This design was run with modified .lib files in place of the original ASAP7 PDK's. Gate delays, capacitances and power were changed (see the excerpt below), so these are not the results of the original ASAP7. The PDK's .lef, .gds and wire RC files are unchanged.

--- config.mk ---
export PLATFORM = asap7
export DESIGN_NAME = adder_sub_result_buffer
export DESIGN_NICKNAME = d
export VERILOG_FILES = /design/src/rtl/adder_sub_pkg.sv /design/src/rtl/adder_sub_result_mem.sv /design/src/rtl/adder_sub_result_buffer.sv
export SDC_FILE = /design/constraint.sdc
export NUM_CORES = 1
export LEC_CHECK = 0
export BUFFER_PORTS_ARGS = -buffer_cell BUFx3_ASAP7_75t_R
export CAP_MARGIN = 20
export CORE_MARGIN = 1.5
export CORE_UTILIZATION = 40
export CORNER = TC
export DETAILED_ROUTE_END_ITERATION = 16
export GPL_TIMING_DRIVEN = 0
export HOLD_SLACK_MARGIN = 12.0
export PLACE_DENSITY = 0.62
export RECOVER_POWER = 50
export SETUP_SLACK_MARGIN = 20.0
export SLEW_MARGIN = 20
export SYNTH_ARGS = -nofsm -noshare
export SYNTH_HDL_FRONTEND = slang
export SYNTH_SLANG_ARGS = --single-unit
export TC_NLDM_LIB_FILES = /design/modified/asap7sc7p5t_AO_RVT_TT_nldm_211120.lib /design/modified/asap7sc7p5t_INVBUF_RVT_TT_nldm_220122.lib /design/modified/asap7sc7p5t_OA_RVT_TT_nldm_211120.lib /design/modified/asap7sc7p5t_SIMPLE_RVT_TT_nldm_211120.lib /design/modified/asap7sc7p5t_SEQ_RVT_TT_nldm_220123.lib
--- constraint.sdc ---
# times in ps, capacitances in fF
create_clock -name clk -period 660 [get_ports clk]
set_input_delay 99 -clock clk [delete_from_list [all_inputs] [get_ports clk]]
set_output_delay 99 -clock clk [all_outputs]
set_load 0.5 [all_outputs]
--- src/rtl/adder_sub_pkg.sv ---
// Shared definitions for the adder/subtractor datapath and its result buffer.
package adder_sub_pkg;

  // Op tag carried alongside every result.
  typedef enum logic {
    OP_ADD = 1'b0,
    OP_SUB = 1'b1
  } op_e;

  // Width of the saturating drop counter.
  localparam int DROP_CNT_W = 8;

endpackage

--- src/rtl/adder_sub_result_mem.sv ---
// Storage array for the result buffer: one synchronous write port and one
// asynchronous read port. The array is not reset; validity is tracked by the
// pointers in the parent.
module adder_sub_result_mem #(
  parameter int WIDTH = 6,
  parameter int DEPTH = 8,
  parameter int AW    = 3
) (
  input  logic             clk,
  input  logic             we,
  input  logic [AW-1:0]    waddr,
  input  logic [WIDTH-1:0] wdata,
  input  logic [AW-1:0]    raddr,
  output logic [WIDTH-1:0] rdata
);

  logic [WIDTH-1:0] mem_q [DEPTH];

  // Write the addressed entry on the rising edge when enabled.
  always_ff @(posedge clk) begin
    if (we) begin
      mem_q[waddr] <= wdata;
    end
  end

  assign rdata = mem_q[raddr];

endmodule

--- src/rtl/adder_sub_result_buffer.sv ---
// Result buffer behind the adder/subtractor: stores {op tag, result} in a
// first-word-fall-through FIFO and hands entries to the consumer.
//
// Handshake: out_valid/out_ready follow strict valid/ready semantics. An entry
// is transferred on a rising edge where out_valid and out_ready are both high;
// out_valid never depends combinationally on out_ready or in_valid, and once
// raised it stays high with stable out_data/out_ctrl until that transfer (or
// a reset/clear). The producer side has no backpressure: in_valid is a strobe,
// and a result arriving while the buffer is full with no same-cycle pop is
// dropped and counted.
module adder_sub_result_buffer
  import adder_sub_pkg::*;
#(
  parameter int DATA_WIDTH = 4,
  parameter int DEPTH      = 8
) (
  input  logic                    clk,
  input  logic                    rst,
  input  logic                    clr,
  input  logic                    in_valid,
  input  logic                    in_ctrl,
  input  logic [DATA_WIDTH:0]     in_data,
  output logic                    out_valid,
  input  logic                    out_ready,
  output logic                    out_ctrl,
  output logic [DATA_WIDTH:0]     out_data,
  output logic [$clog2(DEPTH):0]  count,
  output logic                    full,
  output logic                    empty,
  output logic [DROP_CNT_W-1:0]   drop_cnt
);

  localparam int AW = $clog2(DEPTH);
  localparam int PW = AW + 1;
  localparam int MW = DATA_WIDTH + 2;
  localparam logic [PW-1:0] FULL_XOR = {1'b1, {AW{1'b0}}};
  localparam logic [DROP_CNT_W-1:0] DROP_MAX = {DROP_CNT_W{1'b1}};

  logic [PW-1:0]         wr_ptr_q, wr_ptr_d;
  logic [PW-1:0]         rd_ptr_q, rd_ptr_d;
  logic [DROP_CNT_W-1:0] drop_cnt_q, drop_cnt_d;

  logic    pop;
  logic    push;
  logic    drop;
  logic    mem_we;
  op_e     in_op;
  logic [MW-1:0] mem_wdata;
  logic [MW-1:0] mem_rdata;

  // Occupancy flags come straight from the extended pointers.
  assign empty     = (wr_ptr_q == rd_ptr_q);
  assign full      = ((wr_ptr_q ^ rd_ptr_q) == FULL_XOR);
  assign count     = wr_ptr_q - rd_ptr_q;
  assign out_valid = !empty;
  assign drop_cnt  = drop_cnt_q;

  // A pop while full frees a slot, so a same-cycle push is still accepted.
  assign pop  = out_valid & out_ready;
  assign push = in_valid & (!full | pop);
  assign drop = in_valid & full & !pop;

  // A clear discards any push of the same cycle, so keep it out of the array.
  assign mem_we    = push & !clr;
  assign in_op     = op_e'(in_ctrl);
  assign mem_wdata = {in_op, in_data};

  adder_sub_result_mem #(
    .WIDTH (MW),
    .DEPTH (DEPTH),
    .AW    (AW)
  ) u_mem (
    .clk   (clk),
    .we    (mem_we),
    .waddr (wr_ptr_q[AW-1:0]),
    .wdata (mem_wdata),
    .raddr (rd_ptr_q[AW-1:0]),
    .rdata (mem_rdata)
  );

  // Head entry falls through directly; forced to zero while nothing is held.
  always_comb begin
    out_data = '0;
    out_ctrl = 1'b0;
    if (!empty) begin
      out_data = mem_rdata[DATA_WIDTH:0];
      out_ctrl = mem_rdata[DATA_WIDTH+1];
    end
  end

  // Next-state for pointers and drop counter; clear overrides everything.
  always_comb begin
    wr_ptr_d   = wr_ptr_q;
    rd_ptr_d   = rd_ptr_q;
    drop_cnt_d = drop_cnt_q;
    if (clr) begin
      wr_ptr_d   = '0;
      rd_ptr_d   = '0;
      drop_cnt_d = '0;
    end else begin
      if (push) begin
        wr_ptr_d = wr_ptr_q + 1'b1;
      end
      if (pop) begin
        rd_ptr_d = rd_ptr_q + 1'b1;
      end
      if (drop && (drop_cnt_q != DROP_MAX)) begin
        drop_cnt_d = drop_cnt_q + 1'b1;
      end
    end
  end

  // State registers with asynchronous active-low reset.
  always_ff @(posedge clk or negedge rst) begin
    if (!rst) begin
      wr_ptr_q   <= '0;
      rd_ptr_q   <= '0;
      drop_cnt_q <= '0;
    end else begin
      wr_ptr_q   <= wr_ptr_d;
      rd_ptr_q   <= rd_ptr_d;
      drop_cnt_q <= drop_cnt_d;
    end
  end

endmodule
--- asap7_excerpts/config.mk ---
# Excerpt of asap7/config.mk
# A value set with ?= is a default, which the design's own settings replace.
export DONT_USE_CELLS          = *x1p*_ASAP7* *xp*_ASAP7*
export DONT_USE_CELLS          += SDF* ICG*
export MIN_ROUTING_LAYER       ?= M2
export MIN_CLK_ROUTING_LAYER   ?= M4
export MAX_ROUTING_LAYER       ?= M7
--- asap7_excerpts/tech.lef ---
# Excerpt of asap7/lef/asap7_tech_1x_201209.lef
LAYER M1
  TYPE ROUTING ;
  DIRECTION VERTICAL ;
  PITCH 0.036 ;
  WIDTH 0.018 ;
END M1
LAYER M2
  TYPE ROUTING ;
  DIRECTION HORIZONTAL ;
  WIDTH 0.018 ;
  PITCH 0.045 0.036 ;
END M2
LAYER M3
  TYPE ROUTING ;
  DIRECTION VERTICAL ;
  PITCH 0.036 ;
  WIDTH 0.018 ;
END M3
LAYER M4
  TYPE ROUTING ;
  DIRECTION HORIZONTAL ;
  PITCH 0.048 ;
  WIDTH 0.024 ;
END M4
LAYER M5
  TYPE ROUTING ;
  DIRECTION VERTICAL ;
  PITCH 0.048 ;
  WIDTH 0.024 ;
END M5
LAYER M6
  TYPE ROUTING ;
  DIRECTION HORIZONTAL ;
  PITCH 0.064 ;
  WIDTH 0.032 ;
END M6
LAYER M7
  TYPE ROUTING ;
  DIRECTION VERTICAL ;
  PITCH 0.064 ;
  WIDTH 0.032 ;
  TYPE ROUTING ;
  DIRECTION VERTICAL ;
END M7
# Excerpt of asap7/lef/asap7sc7p5t_28_R_1x_220121a.lef
SITE asap7sc7p5t
  CLASS CORE ;
  SIZE 0.054 BY 0.270 ;
END asap7sc7p5t
--- asap7_excerpts/setRC.tcl ---
# Excerpt of asap7/setRC.tcl
# kohm/um and fF/um, for estimates until the routed wires are extracted.
set_layer_rc -layer M2 -resistance 4.62311E-02 -capacitance 1.84542E-01
set_layer_rc -layer M3 -resistance 3.63251E-02 -capacitance 1.53955E-01
set_layer_rc -layer M4 -resistance 2.03083E-02 -capacitance 1.89434E-01
set_layer_rc -layer M5 -resistance 1.93005E-02 -capacitance 1.71593E-01
set_layer_rc -layer M6 -resistance 1.18619E-02 -capacitance 1.76146E-01
set_layer_rc -layer M7 -resistance 1.25311E-02 -capacitance 1.47030E-01
set_wire_rc -signal -resistance 3.23151E-02 -capacitance 1.73323E-01
set_wire_rc -clock -resistance 5.13971E-02 -capacitance 1.44549E-01
--- asap7_excerpts/modified/cells.lib ---
/* modified .lib: these are not the original PDK's values */
/* Excerpt of the modified library that the flow read. Cells: for some kinds of gate, the type with
   the most instances after synthesis of run 1. It also covers part of the worst setup path after
   layout of run 1. Delay tables are given for some arcs of that path, cut to the rows and columns
   near its slews and loads. Where several tables fit an arc's edges, the slowest sets its delay;
   tables that set no delay on this path are left out. Further tables are examples, with their first
   few index points only. Units and nominal conditions, the same in each file, are given once. Other
   cells, attributes and tables are omitted. */
/* /design/modified/asap7sc7p5t_AO_RVT_TT_nldm_211120.lib (modified) */
library (asap7sc7p5t_AO_RVT_TT_nldm_211120) {
  delay_model : table_lookup;
  capacitive_load_unit (1,ff);
  leakage_power_unit : "1pW";
  time_unit : "1ps";
  voltage_unit : "1V";
  input_threshold_pct_fall : 50;
  input_threshold_pct_rise : 50;
  nom_voltage : 0.7;
  output_threshold_pct_fall : 50;
  output_threshold_pct_rise : 50;
  slew_lower_threshold_pct_fall : 10;
  slew_lower_threshold_pct_rise : 10;
  slew_upper_threshold_pct_fall : 90;
  slew_upper_threshold_pct_rise : 90;
  lu_table_template (delay_template_7x7_x1) {
    variable_1 : input_net_transition;
    variable_2 : total_output_net_capacitance;
  }
  power_lut_template (power_template_7x7_x1) {
    variable_1 : input_transition_time;
    variable_2 : total_output_net_capacitance;
  }
  cell (AO21x1_ASAP7_75t_R) {
    area : 0.08748;
    leakage_power () {
      value : 220.826;
    }
    pin (Y) {
      direction : output;
      function : "(A1 * A2) + (B)";
      max_capacitance : 46.08;
      timing () {
        related_pin : "A1";
        timing_sense : positive_unate;
        timing_type : combinational;
        cell_rise (delay_template_7x7_x1) {
          index_1 ("5, 10, 20");
          index_2 ("0.72, 1.44, 2.88");
          values ( \
            "10.2654, 12.2802, 15.9414", \
            "10.9475, 12.9613, 16.6191", \
            "12.2004, 14.2164, 17.8817" \
          );
        }
      }
      internal_power () {
        related_pin : "B";
        when : "(!A1 * !A2)";
        rise_power (power_template_7x7_x1) {
          index_1 ("5, 10");
          index_2 ("0.72, 1.44");
          values ( \
            "0.153629, 0.159792", \
            "0.147306, 0.15312" \
          );
        }
      }
    }
    pin (A1) {
      direction : input;
      capacitance : 0.500422;
    }
    pin (A2) {
      direction : input;
      capacitance : 0.513018;
    }
    pin (B) {
      direction : input;
      capacitance : 0.513663;
    }
  }
}
/* /design/modified/asap7sc7p5t_INVBUF_RVT_TT_nldm_220122.lib (modified) */
library (asap7sc7p5t_INVBUF_RVT_TT_nldm_211120) {
  lu_table_template (delay_template_7x7_x1) {
    variable_1 : input_net_transition;
    variable_2 : total_output_net_capacitance;
  }
  cell (BUFx2_ASAP7_75t_R) {
    area : 0.0729;
    leakage_power () {
      value : 300.137;
    }
    pin (Y) {
      direction : output;
      function : "A";
      max_capacitance : 92.16;
      timing () {
        related_pin : "A";
        timing_sense : positive_unate;
        timing_type : combinational;
        cell_fall (delay_template_7x7_x1) {
          index_1 ("10, 20, 40");
          index_2 ("1.44, 2.88, 5.76, 11.52, 23.04");
          values ( \
            "20.9605, 24.1537, 29.6276, 39.6935, 59.3178", \
            "24.7877, 27.8919, 33.2961, 43.468, 63.0827", \
            "31.4822, 34.7585, 40.2539, 50.3603, 69.8877" \
          );
        }
      }
    }
    pin (A) {
      direction : input;
      capacitance : 0.400709;
    }
  }
  cell (INVx1_ASAP7_75t_R) {
    area : 0.04374;
    leakage_power () {
      value : 96.6901;
    }
    pin (Y) {
      direction : output;
      function : "!A";
      max_capacitance : 46.08;
      timing () {
        related_pin : "A";
        timing_sense : negative_unate;
        timing_type : combinational;
        cell_rise (delay_template_7x7_x1) {
          index_1 ("5, 10, 20");
          index_2 ("0.72, 1.44");
          values ( \
            "5.52572, 7.873", \
            "6.95949, 9.29272", \
            "9.27456, 12.2149" \
          );
        }
      }
    }
    pin (A) {
      direction : input;
      capacitance : 0.533138;
    }
  }
}
/* /design/modified/asap7sc7p5t_OA_RVT_TT_nldm_211120.lib (modified) */
library (asap7sc7p5t_OA_RVT_TT_nldm_211120) {
  lu_table_template (delay_template_7x7_x1) {
    variable_1 : input_net_transition;
    variable_2 : total_output_net_capacitance;
  }
  cell (OA211x2_ASAP7_75t_R) {
    area : 0.11664;
    leakage_power () {
      value : 301.047;
    }
    pin (Y) {
      direction : output;
      function : "(A1 * B * C) + (A2 * B * C)";
      max_capacitance : 92.16;
      timing () {
        related_pin : "A1";
        timing_sense : positive_unate;
        timing_type : combinational;
        cell_rise (delay_template_7x7_x1) {
          index_1 ("5, 10, 20");
          index_2 ("1.44, 2.88");
          values ( \
            "16.1505, 18.7208", \
            "17.0155, 19.589", \
            "18.9156, 21.4798" \
          );
        }
      }
    }
    pin (A1) {
      direction : input;
      capacitance : 0.42464;
    }
    pin (A2) {
      direction : input;
      capacitance : 0.44971;
    }
    pin (B) {
      direction : input;
      capacitance : 0.342616;
    }
    pin (C) {
      direction : input;
      capacitance : 0.351875;
    }
  }
}
/* /design/modified/asap7sc7p5t_SIMPLE_RVT_TT_nldm_211120.lib (modified) */
library (asap7sc7p5t_SIMPLE_RVT_TT_nldm_211120) {
  lu_table_template (delay_template_7x7_x1) {
    variable_1 : input_net_transition;
    variable_2 : total_output_net_capacitance;
  }
  power_lut_template (power_template_7x7_x1) {
    variable_1 : input_transition_time;
    variable_2 : total_output_net_capacitance;
  }
  cell (AND3x1_ASAP7_75t_R) {
    area : 0.08748;
    leakage_power () {
      value : 252.908;
    }
    pin (Y) {
      direction : output;
      function : "(A * B * C)";
      max_capacitance : 46.08;
      timing () {
        related_pin : "A";
        timing_sense : positive_unate;
        timing_type : combinational;
        cell_fall (delay_template_7x7_x1) {
          index_1 ("10, 20, 40");
          index_2 ("0.72, 1.44, 2.88");
          values ( \
            "15.0097, 17.5565, 22.2347", \
            "18.1932, 20.762, 25.4591", \
            "22.5955, 25.2814, 30.0994" \
          );
        }
      }
    }
    pin (A) {
      direction : input;
      capacitance : 0.436419;
    }
    pin (B) {
      direction : input;
      capacitance : 0.409231;
    }
    pin (C) {
      direction : input;
      capacitance : 0.408695;
    }
  }
  cell (FAx1_ASAP7_75t_R) {
    area : 0.20412;
    leakage_power () {
      value : 509.254;
    }
    pin (CON) {
      direction : output;
      function : "(!A * !B) + (!A * !CI) + (!B * !CI)";
      max_capacitance : 46.08;
      timing () {
        related_pin : "A";
        timing_sense : negative_unate;
        timing_type : combinational;
        cell_rise (delay_template_7x7_x1) {
          index_1 ("5, 10");
          index_2 ("0.72, 1.44, 2.88");
          values ( \
            "12.8233, 16.585, 24.0672", \
            "13.8915, 17.6891, 25.1621" \
          );
        }
      }
    }
    pin (SN) {
      direction : output;
      function : "(A * B * !CI) + (A * !B * CI) + (!A * B * CI) + (!A * !B * !CI)";
      max_capacitance : 46.08;
    }
    pin (A) {
      direction : input;
      capacitance : 1.47984;
    }
    pin (B) {
      direction : input;
      capacitance : 1.61734;
    }
    pin (CI) {
      direction : input;
      capacitance : 1.21051;
    }
  }
  cell (NAND2x1_ASAP7_75t_R) {
    area : 0.08748;
    leakage_power () {
      value : 208.017;
    }
    pin (Y) {
      direction : output;
      function : "(!A) + (!B)";
      max_capacitance : 46.08;
      timing () {
        related_pin : "A";
        timing_sense : negative_unate;
        timing_type : combinational;
        cell_rise (delay_template_7x7_x1) {
          index_1 ("5, 10");
          index_2 ("0.72, 1.44");
          values ( \
            "7.67905, 9.87256", \
            "8.94845, 11.214" \
          );
        }
      }
    }
    pin (A) {
      direction : input;
      capacitance : 0.851557;
    }
    pin (B) {
      direction : input;
      capacitance : 0.851685;
    }
  }
  cell (NOR2x1_ASAP7_75t_R) {
    area : 0.08748;
    leakage_power () {
      value : 131.3;
    }
    pin (Y) {
      direction : output;
      function : "(!A * !B)";
      max_capacitance : 46.08;
      timing () {
        related_pin : "A";
        timing_sense : negative_unate;
        timing_type : combinational;
        cell_rise (delay_template_7x7_x1) {
          index_1 ("5, 10");
          index_2 ("0.72, 1.44, 2.88");
          values ( \
            "7.59685, 9.89336, 14.4175", \
            "8.8276, 11.1422, 15.6899" \
          );
        }
      }
      internal_power () {
        related_pin : "B";
        rise_power (power_template_7x7_x1) {
          index_1 ("5, 10, 20");
          index_2 ("0.72, 1.44, 2.88");
          values ( \
            "0.312471, 0.318595, 0.322995", \
            "0.302565, 0.311987, 0.314601", \
            "0.295762, 0.300784, 0.306362" \
          );
        }
      }
    }
    pin (A) {
      direction : input;
      capacitance : 0.881197;
    }
    pin (B) {
      direction : input;
      capacitance : 0.895118;
    }
  }
  cell (OR3x1_ASAP7_75t_R) {
    area : 0.08748;
    leakage_power () {
      value : 213.379;
    }
    pin (Y) {
      direction : output;
      function : "(A) + (B) + (C)";
      max_capacitance : 46.08;
    }
    pin (A) {
      direction : input;
      capacitance : 0.544188;
    }
    pin (B) {
      direction : input;
      capacitance : 0.508817;
    }
    pin (C) {
      direction : input;
      capacitance : 0.50908;
    }
  }
  cell (OR4x1_ASAP7_75t_R) {
    area : 0.10206;
    pin (Y) {
      direction : output;
      function : "(A) + (B) + (C) + (D)";
      max_capacitance : 46.08;
      timing () {
        related_pin : "C";
        timing_sense : positive_unate;
        timing_type : combinational;
        cell_fall (delay_template_7x7_x1) {
          index_1 ("10, 20, 40");
          index_2 ("0.72, 1.44, 2.88");
          values ( \
            "36.2817, 40.2709, 46.7456", \
            "38.2628, 42.267, 48.7241", \
            "42.044, 46.0353, 52.4819" \
          );
        }
      }
    }
    pin (A) {
      direction : input;
      capacitance : 0.548481;
    }
    pin (B) {
      direction : input;
      capacitance : 0.507707;
    }
    pin (C) {
      direction : input;
      capacitance : 0.503955;
    }
    pin (D) {
      direction : input;
      capacitance : 0.521853;
    }
  }
  cell (TIEHIx1_ASAP7_75t_R) {
    area : 0.04374;
    leakage_power () {
      value : 1.0785;
    }
    pin (H) {
      direction : output;
      function : "1";
    }
  }
  cell (XNOR2x2_ASAP7_75t_R) {
    area : 0.16038;
    leakage_power () {
      value : 473.074;
    }
    pin (Y) {
      direction : output;
      function : "(A * B) + (!A * !B)";
      max_capacitance : 92.16;
    }
    pin (A) {
      direction : input;
      capacitance : 0.943475;
    }
    pin (B) {
      direction : input;
      capacitance : 0.912138;
    }
  }
  cell (XOR2x2_ASAP7_75t_R) {
    area : 0.16038;
    pin (Y) {
      direction : output;
      function : "(A * !B) + (!A * B)";
      max_capacitance : 92.16;
      timing () {
        related_pin : "A";
        timing_sense : positive_unate;
        timing_type : combinational;
        when : "!B";
        cell_fall (delay_template_7x7_x1) {
          index_1 ("20, 40, 80");
          index_2 ("1.44, 2.88");
          values ( \
            "27.379, 30.5943", \
            "33.1874, 36.4046", \
            "42.0851, 45.4584" \
          );
        }
      }
    }
    pin (A) {
      direction : input;
      capacitance : 0.893212;
    }
    pin (B) {
      direction : input;
      capacitance : 0.94287;
    }
  }
}
/* /design/modified/asap7sc7p5t_SEQ_RVT_TT_nldm_220123.lib (modified) */
library (asap7sc7p5t_SEQ_RVT_TT_nldm_220123) {
  lu_table_template (delay_template_7x7) {
    variable_1 : input_net_transition;
    variable_2 : total_output_net_capacitance;
  }
  power_lut_template (passive_power_template_7x1) {
    variable_1 : input_transition_time;
  }
  cell (DFFASRHQNx1_ASAP7_75t_R) {
    area : 0.37908;
    pin (QN) {
      direction : output;
      function : "IQN";
      max_capacitance : 46.08;
      timing () {
        related_pin : "CLK";
        timing_sense : non_unate;
        timing_type : rising_edge;
        cell_fall (delay_template_7x7) {
          index_1 ("10, 20, 40");
          index_2 ("1.44, 2.88");
          values ( \
            "65.2451, 75.1505", \
            "68.9064, 78.8138", \
            "75.0813, 84.9916" \
          );
        }
      }
    }
    pin (CLK) {
      direction : input;
      capacitance : 0.45827;
    }
    pin (D) {
      direction : input;
      capacitance : 0.556062;
    }
    pin (RESETN) {
      direction : input;
      capacitance : 0.732392;
    }
    pin (SETN) {
      direction : input;
      capacitance : 1.06866;
    }
    ff (IQN,IQNN) {
      clear : "!SETN";
      clocked_on : "CLK";
      next_state : "!D";
      preset : "!RESETN";
    }
  }
  cell (DFFHQNx1_ASAP7_75t_R) {
    area : 0.2916;
    leakage_power () {
      value : 408.932;
    }
    pin (QN) {
      direction : output;
      function : "IQN";
      max_capacitance : 46.08;
    }
    pin (CLK) {
      direction : input;
      capacitance : 0.469989;
      internal_power () {
        when : "(!D * !QN)";
        fall_power (passive_power_template_7x1) {
          index_1 ("5, 10, 20");
          values ( \
            "0.665651, 0.66167, 0.654827" \
          );
        }
      }
    }
    pin (D) {
      direction : input;
      capacitance : 0.553234;
    }
    ff (IQN,IQNN) {
      clocked_on : "CLK";
      next_state : "!D";
    }
  }
}
The following results are with the modified .lib, not the original.
; Use of the excerpt's cells after synthesis of run 1
[synth_cell_usage]
columns = cell, n, area_um2
row1 = AO21x1, 52, 4.549
row2 = NOR2x1, 52, 4.549
row3 = DFFHQNx1, 48, 13.997
row4 = INVx1, 43, 1.881
row5 = BUFx2, 39, 2.843
row6 = NAND2x1, 27, 2.362
row7 = OA211x2, 26, 3.033
row8 = DFFASRHQNx1, 16, 6.065
row9 = OR3x1, 15, 1.312
row10 = AND3x1, 12, 1.050
row11 = XNOR2x2, 7, 1.123
row12 = OR4x1, 7, 0.714
row13 = XOR2x2, 4, 0.642
row14 = FAx1, 2, 0.408
row15 = TIEHIx1, 1, 0.044
row16 = other types (12), 35, 3.762
row17 = all cells, 386, 48.333

; Worst setup path after layout of run 1, arc by arc
; Loads are pin plus wire capacitance. Wire resistance can move a delay away from a plain table lookup.
[layout_launch]
path_type = register to output
launch_clock_arrival_ps = 62.3
[layout_arcs]
columns = cell, arc, edges, wire_delay_in_ps, in_slew_ps, fanout, load_cap_fF, arc_delay_ps
row1 = DFFASRHQNx1, CLK to QN, rise to fall, 0.0, 22.9, 2, 2.08, 74.1
row2 = BUFx2, A to Y, fall to fall, 0.2, 36.1, 9, 7.87, 41.6
row3 = XOR2x2, A to Y, fall to fall, 1.4, 35.1, 3, 1.92, 32.8
row4 = OR4x1, C to Y, fall to fall, 0.2, 12.8, 2, 1.01, 38.4
row5 = BUFx2, A to Y, fall to fall, 0.1, 15.7, 10, 6.72, 32.9
row6 = AND3x1, A to Y, fall to fall, 0.8, 29.8, 1, 1.02, 21.4
row7 = BUFx2, A to Y, fall to fall, 0.1, 10.3, 1, 0.51, 19.0
row8 = BUFx3, A to Y, fall to fall, 0.0, 6.8, 1, 0.69, 16.7
[layout_path_end]
arrival_ps = 342.2
t_required_ps = 561.0
slack_ps = 218.8

The following results are with the modified .lib, not the original.
==> results of run 1 <==
## worst paths after layout
| kind | slack (ps) | cells past startpoint | start | to |
|---|---|---|---|---|
| min reg2reg | 62 | 1 | drop_cnt[7] | drop_cnt[7] |
| min | 37 | 1 | rst | wr_ptr_q[3] |
| min in group clk | 50 | 2 | clr | drop_cnt[3] |
| max | 219 | 7 | rd_ptr_q[2] | out_data[1] |
| max reg2reg | 317 | 8 | rd_ptr_q[2] | u_mem.mem_q[0][4] |
| max in group asynchronous | 601 | 1 | rst | rd_ptr_q[1] |
## worst reg2reg max path, stage by stage, from the launching register on
cell and delay [ps]:
DFFASRHQNx1 74, BUFx2 42, XOR2x2 34, OR5x1 51, BUFx2 34, AND5x1 35, BUFx2 38, NOR2x1 13
AO21x1 10
## synthesized netlist by cell type
master       instances  area share
OR5x1                3      0.0072
NAND2x1             27       0.049
DFFASRHQNx1         16        0.13
AND2x2               8       0.014
OAI21x1              2      0.0048
OR2x2                2      0.0036
AND3x1              12       0.022
OR3x1               15       0.027
XOR2x2               4       0.013
XNOR2x2              7       0.023
AND4x1               6       0.013
OA211x2             26       0.063
AOI211x1             1      0.0036
TIEHIx1              1     0.00090
AND5x1               4      0.0097
BUFx6f               1      0.0030
FAx1                 2      0.0084
OA21x2               2      0.0042
DFFHQNx1            48        0.29
BUFx2               39       0.059
NOR3x1               2      0.0066
BUFx3                3      0.0054
NOR2x1              52       0.094
AO21x1              52       0.094
INVx1               43       0.039
AOI21x1              1      0.0024
OR4x1                7       0.015
## layout make-up
| type | instances | area share |
|---|---|---|
| repair buffers | 23 | 0.0343 |
| tie cells | 16 | 0.0128 |
| clock buffers | 11 | 0.0221 |
| inverters | 43 | 0.0343 |
| flip-flops and latches | 64 | 0.366 |
| well taps | 80 | 0.0425 |
| multi-input cells | 235 | 0.421 |
| clock inverters | 5 | 0.00824 |
| plain buffers | 43 | 0.0588 |
## metrics by stage
step                      instances  total power, W
after detailed placement        504        0.000272
after global routing            520        0.000369
final                           520        0.000358
after floorplan                 401        0.000252
after global placement          504        0.000272
after CTS                       520        0.000360
## power by group
group	switching (W)	leakage (nW)	total, W	internal (W)
combinational	0.0000340	63.1	0.000105	0.0000713
clock	0.0000440	4.28	0.0000913	0.0000473
sequential	0.0000108	22.9	0.000161	0.000151
## sequential cells by signal, summed over array words and instances (netlist names)
name and count:
rd_ptr_q 4, u_mem.mem_q 48, drop_cnt 8, wr_ptr_q 4
## per-layer routing
metal	share of wire	GRT usage
M7	0	0
M5	0.028	0.0201
M2	0.44	0.146
M3	0.47	0.118
M6	0	0
M4	0.060	0.0151
## cell families (layout without fill, tap and decap cells)
group                      after synthesis  in the layout  synth area share
other                                    1             16          0.000905
xor gates and xnor gates                11             11            0.0365
buffers and inverters                   86            125             0.106
adders and majority gates                2              2           0.00845
AOI/OAI and AO/OA                       84             84             0.172
DFF                                     64             64             0.415
and+or+nand+nor                        138            138             0.261
==> out/results.ini, run 1 <==
[place]
place_area_sq_um=53.3
post-dp-hpwl_microns=693
pre_cts_slack_ps=296
port-buffer-count=23
gp_congestion=0.542

[cts]
post_cts.repair.setup_buffers=0
cts_made_buffers=9
cts.clk_slew.worst_paths_ps=23
htreeDepth=3
clk_path_buf_depth=2
clkSinkCount=64
cts_resized=0
clock_latency_ps=62
clock-root-buffer=BUFx4
cts_tree=built
hold_buffers=0

[setup_path]
crit_arrival_ps=342
worst_setup_path_end_kind=primary output
critPathLaunchType=flip-flop
slowest_stage=DFFASRHQNx1
crit_family=buffers and inverters
crit_top_cell=BUFx2
cp_num_buf_inv=4
cpPeakStageDelay_ps=74
crit_required_ps=561
path_cells=BUFx2 > XOR2x2 > OR4x1 > BUFx2 > AND3x1 > BUFx2 > BUFx3
worstSetupPathType=flip-flop to primary output
critPathMaxFanout=10

[flow_run]
maxCapViolations=0

[sta]
hold_ws_ps=37.4
rsz0062_at_grt=false
setup_viol_count_final=0
worstMarginPinSlew_ps=73.0
timing.final.hold_violations=0
finalCritPeriodShare=0.668
maxSlewViolCount=0
setup_slack_ps=219
tns_ps=0
max_freq_ghz=2.27
period_needed_ps=441
fin_skew_ps=3.47
slew_headroom=0.772

[hold_path]
hold_path_class=input port to asynchronous set/reset pin

[die]
dieArea_sq_um=196
num_rows=40
fp.dieH_microns=14.0
io_pins=32
die_w_microns=14.0
core_area_sq_um=118
start_util=0.408

[global_route]
track_usage=0.0613
grt_pass1_wl_microns=1530
grt_pass1_vias=3059
grt_max_degree=17
overflow=0

[yosys]
yosys_warnings=1
ys_seq_area_frac=0.415
syn_area_per_cell_sq_um=0.125
ys_types=27
synth_area_sq_um=48.3
synthCells=386
synth-seq-cells=64

[final_layout]
multi_input_area_sq_um=23.1
final_cell_mix=NOR2x1 (52), AO21x1 (52), BUFx2 (50)
n_antenna_cell=0
fin_area_sq_um=54.8
syn2layout_area_growth_pct=13.5
final_util=0.463
regArea_sq_um=20.1
fillers=626
drive_gt1_frac=0.298
num-nets-final=448

[drt]
drtIter0Drc=66
ant_nets=0
wl_m2_microns=421
drc=0
wire_per_inst_microns=1.85
wl_m4_microns=58
via_per_inst=6.54
num_vias=3399
first_pass_iters=3
wl_microns=962
m3_length_microns=454

[power]
powerDensity_mw_per_mm2=6530
ir_worst_vdd_uv=1940
p_leak_nw=90.3

[outcome]
status=complete, no violations

Power figures use the tool's default switching activity.
==> run 2, diff against run 1 <==
Settings changed: ABC_AREA set to 1.
Clock period 660 ps to 430 ps, I/O delays scaled along.
The following results are with the modified .lib, not the original.
==> run 2 against run 1 <==
Clock skew rose by 0.18 ps. Synthesized area increased by 17%. First-iteration DRC count rose by 23%. Non-clock buffer count shrank 3. Register-to-register slack got worse by 230 ps. Critical path type unchanged. Via count up 5.7%.
==> out/results.ini, run 2 <==
[outcome]
status=complete, no violations

[flow_run]
maxCapViolations=0

[setup_path]
crit_required_ps=366
rr_endpoint=u_mem.mem_q[1][3]
worstSetupPathType=flip-flop to primary output
critPathMaxFanout=10
r2r_cells=10
path_cells=BUFx2 > NOR2x1 > OAI22x1 > NOR2x1 > INVx1 > OA211x2 > BUFx2 > BUFx3
r2r_start=rd_ptr_q[2]
cp_num_buf_inv=4
crit_family=buffers and inverters
worst_setup_path_end_kind=primary output
critPathLaunchType=flip-flop
rrSetupSlack_ps=86
slowest_stage=DFFASRHQNx1
cpPeakStageDelay_ps=82
crit_arrival_ps=319

[yosys]
ys_seq_area_frac=0.355
synth.area.top_cells=DFFHQNx1 (25%), OAI21x1 (11%), DFFASRHQNx1 (11%)
synthCells=437
synth-seq-cells=64
yosysMostFrequentCell=INVx1
yosys_most_used_dff=DFFHQNx1
yosys_warnings=1
ys_types=34
syn_area_per_cell_sq_um=0.129
synthArstFlopShare=0.250
netlist.top_cell.by_area=DFFHQNx1
yosysTopAreaCellShare=0.248
synth_area_sq_um=56.5
synth_common_cells=INVx1 (79), NAND2x1 (58), OAI21x1 (54), DFFHQNx1 (48), NOR2x1 (34)

[global_route]
overflow=0
grt_pass1_wl_microns=1660
grt_max_degree=17
track_usage=0.0579
grt_pass1_vias=3417

[place]
place_area_sq_um=62.4
post-dp-hpwl_microns=769
port-buffer-count=31
gp_congestion=0.501

[sta]
rsz0062_at_grt=false
fin_skew_ps=3.65
maxSlewViolCount=0
worstMarginPinSlew_ps=99.7
tns_ps=0
period_needed_ps=384
setup_viol_count_final=0
timing.final.hold_violations=0
max_freq_ghz=2.61
slew_headroom=0.688
finalCritPeriodShare=0.893
hold_ws_ps=18.4

[power]
p_comb_frac=0.360
powerDensity_mw_per_mm2=9740
fin_total_pwr_w=0.000617
p_switching_w=0.000168
power.share.clock=0.227
swShare=0.272
p_leak_nw=108
p_seq_frac=0.412
ir_worst_vdd_uv=3340
power.internal_w=0.000449

[die]
start_util=0.412
num_rows=43
die_w_microns=14.9
core_area_sq_um=137
dieArea_sq_um=222
io_pins=32
fp.dieH_microns=14.9

[drt]
drtIter0Drc=81
first_pass_iters=4
via_per_inst=6.12
wl_microns=998
drc=0
ant_nets=0
num_vias=3592
wire_per_inst_microns=1.70

[cts]
cts.clk_slew.worst_paths_ps=24
cts_made_buffers=9
cts_resized=0
clock-root-buffer=BUFx4
cts_tree=built
htreeDepth=3
clkSinkCount=64
clk_path_buf_depth=2
clock_latency_ps=64

[hold_path]
holdPathStages=3
holdPathEnd=u_mem.mem_q[2][2]
min_from=in_data[2]
hold_path_class=input port to flip-flop

[final_layout]
fin_area_sq_um=63.4
n_antenna_cell=0
syn2layout_area_growth_pct=12.0
final_cell_mix=INVx1 (79), NAND2x1 (58), OAI21x1 (54)
drive_gt1_frac=0.257
regMostFlops=u_mem.mem_q
largest_reg_flops=48
num-nets-final=509
final_common_cell=INVx1

## run 2: area by class of cell
cell class              instances  area [sq um]
plain buffers                  30          2.95
tie cells                      16         0.700
fillers                       728          73.9
clock inverters                 5         0.452
multi-input cells             256          28.8
clock buffers                  11          1.21
flip-flops and latches         64          20.1
inverters                      86          3.97
repair buffers                 33          2.73
well taps                      86          2.51
## run 2: cell families after synthesis
logic type | synth area share
buf+inv | 0.135
flops | 0.355
simple gates | 0.231
xor+xnor | 0.0258
compound gates | 0.245
fa+ha+maj | 0.00722
other cells | 0.000774
## run 2: timing repair
| action | CTS | global route |
|---|---|---|
| hold buffers | 2 | 0 |
| endpoints found under the hold margin | 16 | 0 |
| setup buffers | 0 | 0 |
## run 2: worst min-delay path: cells and delay by family
family	cells	cell delay, ps
AO/OA/AOI/OAI	1	7
buffers and inverters	2	30
## run 2: metrics by stage
stage,cells,utilization,setup slack (ps)
finish,587,0.461,46.1
global route,587,0.461,29.7
CTS,587,0.468,45.3
detailed placement,569,0.455,119
global placement,569,0.455,120
floorplan,452,-,161
## run 2: how the worst max path moves through the flow
stage / cells after the start / to / from
final: 8 / out_data[1] / rd_ptr_q[2]
after global placement: 8 / out_data[1] / rd_ptr_q[0]
after detailed placement: 8 / out_data[0] / rd_ptr_q[0]
after global routing: 8 / out_data[1] / rd_ptr_q[2]
after CTS: 8 / out_data[1] / rd_ptr_q[0]
after floorplan: 7 / out_data[0] / rd_ptr_q[0]
## run 2: power groups by stage
stage	clock network (W)	logic [W]	registers, W
after CTS	0.000143	0.000227	0.000255
final	0.000140	0.000222	0.000254
after global routing	0.000148	0.000235	0.000256
after detailed placement	0	0.000226	0.000263
after floorplan	0	0.000186	0.000262
after global placement	0	0.000225	0.000262
## run 2: routing by layer
layer | vias to the layer above | wire length (microns) | GRT usage
M2 | 1953 | 447 | 0.138
M5 | 0 | 32 | 0.0215
M7 | - | 0 | 0
M4 | 36 | 56 | 0.0165
M1 | 1470 | - | -
M3 | 133 | 461 | 0.108
M6 | 0 | 0 | 0
==> run 3, diff against run 2 <==
Settings changed: ABC_AREA 1 to 0.
The following results are with the modified .lib, not the original.
==> run 3 against run 2 <==
Power down 11%. Largest power group unchanged. Critical path type unchanged. Via count down 5.0%. Register-to-register slack better by 11 ps. Fmax down 2.9%. Clock-buffer cell count unchanged.
==> out/results.ini, run 3 (synthesis gave the netlist of run 1 again) <==
[final_layout]
syn2layout_area_growth_pct=13.9
largest_reg_flops=48
final_cell_mix=NOR2x1 (52), AO21x1 (52), BUFx2 (51)
regMostFlops=u_mem.mem_q
final_util=0.465
fin_area_sq_um=55.1
n_antenna_cell=0
num-nets-final=450
drive_gt1_frac=0.301

[global_route]
grt_pass1_wl_microns=1540
overflow=0
track_usage=0.0615
grt_max_degree=17
grt_pass1_vias=3064

[drt]
num_vias=3411
drtIter0Drc=85
drc=0
wl_microns=962
ant_nets=0
via_per_inst=6.53
first_pass_iters=3
wire_per_inst_microns=1.84

[power]
p_leak_nw=91.3
swShare=0.248
fin_total_pwr_w=0.000550
p_seq_frac=0.451
p_comb_frac=0.295
powerDensity_mw_per_mm2=9980
p_switching_w=0.000136
power.internal_w=0.000413
ir_worst_vdd_uv=2980
power.share.clock=0.254

[die]
core_area_sq_um=118
dieArea_sq_um=196
start_util=0.408
num_rows=40
io_pins=32
fp.dieH_microns=14.0
die_w_microns=14.0

[cts]
post_cts.repair.setup_buffers=0
clock_latency_ps=62
cts.clk_slew.worst_paths_ps=23
cts_made_buffers=9
htreeDepth=3
clk_path_buf_depth=2
cts_tree=built
clkSinkCount=64
clock-root-buffer=BUFx4

[setup_path]
path_cells=BUFx6f > XOR2x2 > OR4x1 > BUFx2 > AND3x1 > BUFx2 > BUFx3
cpPeakStageDelay_ps=78
r2r_cells=8
crit_arrival_ps=331
crit_required_ps=366
critPathLaunchType=flip-flop
rrSetupSlack_ps=97
critPathMaxFanout=10
r2r_start=rd_ptr_q[2]
crit_top_cell=BUFx2
slowest_stage=DFFASRHQNx1
worst_setup_path_end_kind=primary output
cp_num_buf_inv=4
worstSetupPathType=flip-flop to primary output
rr_endpoint=u_mem.mem_q[0][4]
crit_family=buffers and inverters

[place]
post-dp-hpwl_microns=693
gp_congestion=0.542
place_area_sq_um=53.3
port-buffer-count=23

[hold_path]
min_from=clr
hold_path_class=input port to flip-flop
holdPathEnd=drop_cnt[7]
holdPathStages=2

[sta]
maxSlewViolCount=0
fin_skew_ps=3.43
rsz0062_at_grt=false
worstMarginPinSlew_ps=73.6
max_freq_ghz=2.53
timing.final.hold_violations=0
hold_ws_ps=15.5
setup_viol_count_final=0
finalCritPeriodShare=0.919
period_needed_ps=395
slew_headroom=0.770
tns_ps=0

[flow_run]
maxCapViolations=0

[outcome]
status=complete, no violations

run 3: cell types whose count changed in the layout (fill, tap and decap cells not counted), sizes merged, moves of 12 or more:
cell   before  now
OAI21      54    2
INV        91   48
NAND2      62   27
AO21       27   52
OA211       5   26
NOR2       35   52
OR3         2   15
AO221      12    0
NAND3      12    0
OA21       14    2
run 3: power by group through the flow:
stage               Sequential [W]  Combinational (W)  Clock, W
finish                    0.000248           0.000162  0.000140
global route              0.000250           0.000170  0.000148
CTS                       0.000248           0.000163  0.000142
detailed placement        0.000255           0.000162         0
global placement          0.000255           0.000162         0
floorplan                 0.000254           0.000133         0
run 3: worst max path at each step:
stage | from | to | slack (ps) | cells past startpoint
CTS | rd_ptr_q[2] | out_data[0] | 27 | 7
global placement | rd_ptr_q[2] | drop_cnt[5] | 99 | 7
floorplan | rd_ptr_q[2] | drop_cnt[5] | 113 | 7
global route | rd_ptr_q[2] | out_data[2] | 22 | 7
finish | rd_ptr_q[2] | out_data[1] | 35 | 7
detailed placement | rd_ptr_q[2] | drop_cnt[5] | 98 | 7
run 3: final cells by class:
cell class / count / area (sq um)
Clock inverter: 5 / 0.452
Tie cell: 16 / 0.700
Sequential cell: 64 / 20.1
Timing Repair Buffer: 25 / 2.03
Buffer: 43 / 3.30
Multi-Input combinational cell: 235 / 23.1
Fill cell: 627 / 63.3
Tap cell: 80 / 2.33
Inverter: 43 / 1.88
Clock buffer: 11 / 1.21
run 3: stage by stage:
| stage | setup WS, ps | cells |
|---|---|---|
| after CTS | 27.5 | 522 |
| after floorplan | 113 | 401 |
| after global placement | 99.2 | 504 |
| final | 34.8 | 522 |
| after global routing | 21.8 | 522 |
| after detailed placement | 98.2 | 504 |
run 3: layer usage:
layer | routed length [microns] | GRT usage | vias to the layer above
M6 | 0 | 0 | 0
M5 | 28 | 0.0201 | 0
M7 | 0 | 0 | -
M3 | 454 | 0.119 | 156
M2 | 422 | 0.147 | 1874
M1 | - | - | 1343
M4 | 57 | 0.0151 | 38
run 3: timing repair:
action,CTS,global route
hold endpoints to repair,16,0
endpoints found under the setup margin,0,4
hold buffers,2,0
gates resized for setup,0,2
